$ cat src/rtl/irq_pending_ctrl.sv
// Pending-interrupt register with a two-state offer FSM feeding a downstream priority encoder.
// Define IRQ_EDGE_DETECT_EN for rising-edge event detection; level detection otherwise.
module irq_pending_ctrl #(
    parameter int unsigned ACK_TIMEOUT = 15
) (
    input  logic       clk,
    input  logic       rst_n,
    input  logic [3:0] irq_in,
    input  logic [3:0] mask,
    output logic [3:0] req_vec,
    output logic       req_valid,
    input  logic [1:0] grant_id,
    input  logic       grant_ack,
    output logic [3:0] pending,
    output logic       timeout_err
);

    typedef enum logic {
        IDLE  = 1'b0,
        OFFER = 1'b1
    } state_t;

    localparam logic [7:0] TIMEOUT_VAL = 8'(ACK_TIMEOUT);

    state_t     state_q, state_d;
    logic [3:0] irq_s_q;
    logic [3:0] pending_q, pending_d;
    logic [3:0] req_vec_q, req_vec_d;
    logic       req_valid_q, req_valid_d;
    logic       timeout_err_q, timeout_err_d;
    logic [7:0] timer_q, timer_d;
    logic [3:0] event_vec;
    logic [3:0] clr_vec;
    logic       ack_valid;

    // irq_in is registered once before detection, so a pending bit appears one edge after sampling.
`ifdef IRQ_EDGE_DETECT_EN
    logic [3:0] irq_prev_q;

    always_ff @(posedge clk) begin
        if (!rst_n) begin
            irq_prev_q <= '0;
        end else begin
            irq_prev_q <= irq_s_q;
        end
    end

    assign event_vec = irq_s_q & ~irq_prev_q;
`else
    assign event_vec = irq_s_q;
`endif

    always_comb begin
        state_d       = state_q;
        req_vec_d     = req_vec_q;
        req_valid_d   = req_valid_q;
        timer_d       = timer_q;
        timeout_err_d = 1'b0;
        clr_vec       = '0;
        ack_valid     = (state_q == OFFER) && grant_ack && req_vec_q[grant_id];

        if (ack_valid) begin
            clr_vec[grant_id] = 1'b1;
        end

        case (state_q)
            IDLE: begin
                if ((pending_q & mask) != 4'b0000) begin
                    state_d     = OFFER;
                    req_vec_d   = pending_q & mask;
                    req_valid_d = 1'b1;
                    timer_d     = '0;
                end
            end
            OFFER: begin
                // A valid ack wins over a timeout landing on the same edge.
                if (ack_valid) begin
                    state_d     = IDLE;
                    req_vec_d   = '0;
                    req_valid_d = 1'b0;
                end else if (timer_q == TIMEOUT_VAL) begin
                    state_d       = IDLE;
                    req_vec_d     = '0;
                    req_valid_d   = 1'b0;
                    timeout_err_d = 1'b1;
                end else begin
                    timer_d = timer_q + 8'd1;
                end
            end
            default: begin
                state_d = IDLE;
            end
        endcase

        // A new event on a bit being cleared keeps that bit set.
        pending_d = (pending_q & ~clr_vec) | event_vec;
    end

    always_ff @(posedge clk) begin
        if (!rst_n) begin
            state_q       <= IDLE;
            irq_s_q       <= '0;
            pending_q     <= '0;
            req_vec_q     <= '0;
            req_valid_q   <= 1'b0;
            timeout_err_q <= 1'b0;
            timer_q       <= '0;
        end else begin
            state_q       <= state_d;
            irq_s_q       <= irq_in;
            pending_q     <= pending_d;
            req_vec_q     <= req_vec_d;
            req_valid_q   <= req_valid_d;
            timeout_err_q <= timeout_err_d;
            timer_q       <= timer_d;
        end
    end

    assign req_vec     = req_vec_q;
    assign req_valid   = req_valid_q;
    assign pending     = pending_q;
    assign timeout_err = timeout_err_q;

endmodule

$ cat config.mk
export PLATFORM = ihp-sg13g2
export DESIGN_NAME = irq_pending_ctrl
export DESIGN_NICKNAME = d
export VERILOG_FILES = /design/src/rtl/irq_pending_ctrl.sv
export SDC_FILE = /design/constraint.sdc
export NUM_CORES = 1
export LEC_CHECK = 0
export BUFFER_PORTS_ARGS = -buffer_cell sg13g2_buf_2
export CAP_MARGIN = 25
export CORE_MARGIN = 22
export CORE_UTILIZATION = 45
export DETAILED_ROUTE_END_ITERATION = 16
export PLACE_DENSITY = 0.7
export SETUP_SLACK_MARGIN = 0.3
export SYNTH_ARGS = -nofsm -noshare
export SYNTH_HDL_FRONTEND = slang
export SYNTH_SLANG_ARGS = --single-unit
$ cat constraint.sdc
create_clock -name clk -period 1 [get_ports clk]
set_clock_uncertainty 0.05 [all_clocks]
set_input_delay 0.2 -clock clk [delete_from_list [all_inputs] [get_ports clk]]
set_output_delay 0.2 -clock clk [all_outputs]
set_load 0.05 [all_outputs]
==> reports/qor.yml <==
placed_design:
  placed_cell_area_um2: 2880
  gp_congestion: 0.550
  dp_hpwl_mm: 3.68
  port_buffers: 22
finish:
  layout_common_cells: "buf_1 (28), buf_2 (24), tiehi (23)"
  ff_latch_area_um2: 1150
  final_area_um2: 3490
  drive_gt1_share_pct: 32.5
  finalNetCount: 246
  final_common_cell: "buf_1"
  fin_util_pct: 72.2
  syn2layout_area_growth_pct: 52.1
  multi_input_area_um2: 1120
  fill_cells: 208
  antenna_cells: 0
worst_setup_path:
  rrSetupSlack_ns: -0.08
  worstPathRequired_ns: 0.97
  critPathLaunchType: "flop"
  r2r_cells: 5
  crit_arrival_ns: 1.06
  crit_path_end_kind: "flop"
  crit_type: "flop to flop"
  critPathLaunch: "req_vec[0]"
  r2r_start: "req_vec[0]"
  path_max_fanout: 3
logic_synthesis:
  synth_area_per_cell_um2: 16.2
  ys_types: 27
  yosysWarnings: 1
  synth_cells: 142
  syn_area_um2: 2290
  ys_seq_elements: 23
  seq_area_frac_synth_pct: 49.1
detailed_routing:
  drt_iter0_markers: 69
  ant_nets: 0
  first_pass_iters: 4
  drc: 0
  vias: 1352
  routedWlPerCell_um: 22.4
  routed_via_density: 5.78
  wl_mm: 5.25
sta:
  final.min_clock_period_ns: 1.08
  hold_viol_final: 0
  hold-worst-slack_ns: 0.101
  setup_ws_ns: -0.0836
  relSlewSlack_pct: 92.0
  fanout_violations: 0
  fmax_ghz: 0.923
  slew_violations: 0
  finalSetupViolations: 7
  fin_crit_sh_pct: 108
  worst_pin_slew_ns: 0.199
  rsz0062_at_grt: "yes"
global_route:
  antenna_found_initial: 0
  grt_pass1_wl_mm: 8.11
  grt_util_all_layers_pct: 5.41
  grt_pass1_vias: 1333
  grt_max_degree: 9
  grt_overflow: 0
cts:
  cts_tree: "done"
  clock_latency_ns: 0.20
  cts_buffer_depth: 2
  cts_root_buf: "buf_4"
  cts_hold_buf: 0
  clkTransAtPathRegs_ns: 0.05
  cts_made_buffers: 5
  cts-htree-levels: 2
  clkSinkCount: 23
die:
  coreArea_um2: 4830
  die_h_um: 115
  fp-row-count: 18
  dieWidth_um: 115
  die-area_um2: 13300
  initial_core_util_pct: 47.4
  taps: 0
  pin_count: 23
worst_hold_path:
  hold_depth: 2
  hp-class: "input pin to flop"
  hp-start: "irq_in[3]"
job:
  max_cap_violations: 0
pwr:
  power-per-cell-area_nw_per_um2: 604
  leakagePower_uw: 0.118
  peakVddDrop_v: 0.00746
run_status:
  violations: "negative setup slack"
  status: "finished with violations"
## worst max-delay path, stage by stage, from the launching register on
cell      delay [ns]
dfrbpq_2        0.20
mux2_2          0.13
a22oi_1         0.12
buf_2           0.12
a21o_1          0.11
a221oi_1        0.19
## per-layer routing
layer	routed length (µm)	vias to the layer above	track usage, %	part of all wire, %
Metal1	-	693	-	-
Metal2	2810	614	13.6	54
Metal3	2170	45	8.42	41
Metal4	262	0	0.385	5.0
Metal5	0	-	0	0
## synthesized netlist by cell type, drive strengths merged
master   n  area share (%)
dfrbpq  23              49
a21oi   12             4.7
nand2   11             3.6
nor2    11             3.5
and3     8             4.4
inv      8             2.0
o21ai    8             3.2
and2     7             2.8
nand3    7             2.8
nand4    7             3.3
a22oi    6             2.8
buf      6             2.5
a221oi   5             3.2
nor3     5             2.0
a21o     3             1.7
mux2     3             2.5
nand3b   3             1.7
nor2b    3             1.3
and4     2             1.3
nand2b   2            0.79
nor4     1            0.47
tiehi    1            0.32
## logic make-up (layout without fill, tap and decap cells)
family	Yosys count	after routing	share of synthesized area (%)
muxes	3	3	2.53
other	1	23	0.316
and+or+nand+nor	67	67	27.9
AOI/OAI and AO/OA	34	34	15.6
DFF	23	23	49.1
buffers and inverters	14	84	4.51
## report_power, final
part / total (µW) / internal, µW / switching [µW]
combinational: 351 / 171 / 181
sequential: 1340 / 1310 / 29.4
clock: 417 / 210 / 208
total: 2110 / 1690 / 418
## registers in the layout (all words and copies together), names as in the netlist
| signal | flops |
|---|---|
| req_valid | 1 |
| pending | 4 |
| req_vec | 4 |
| timer_q | 8 |
| event_vec | 4 |
| timeout_err | 1 |
| state_q | 1 |
## per-stage QoR
stage | setup slack [ns] | TNS (ns) | std cells | total power (µW)
floorplan | -0.00632 | -0.00773 | 164 | 1510
global placement | -0.104 | -0.894 | 214 | 1600
detailed placement | -0.133 | -1.22 | 214 | 1600
CTS | -0.0150 | -0.0239 | 228 | 2090
global route | -0.132 | -0.885 | 234 | 2190
finish | -0.0836 | -0.238 | 234 | 2110
## final timing paths
| kind | endpoint |
|---|---|
| min reg2reg | pending[3] |
| max reg2reg | timer_q[0] |
| min | event_vec[3] |
| max | timer_q[0] |
## cell type report
type | count | share of cell area (%)
clock buffer | 7 | 2.50
clock inverter | 1 | 0.156
inverter | 8 | 1.30
multi-input combinational | 104 | 32.1
sequential | 23 | 32.9
tie | 23 | 4.78
timing repair buffer | 68 | 26.3
## repair_timing
item / 4_1_cts / 5_1_grt
endpoints found under the setup margin: 29 / 29
setup buffers: 6 / 6
hold endpoints to repair: 0 / 0
gates cloned: 0 / 0
pin swaps: 7 / 12
resized for setup: 41 / 18
No activity file was read; power rests on OpenSTA's default activity.
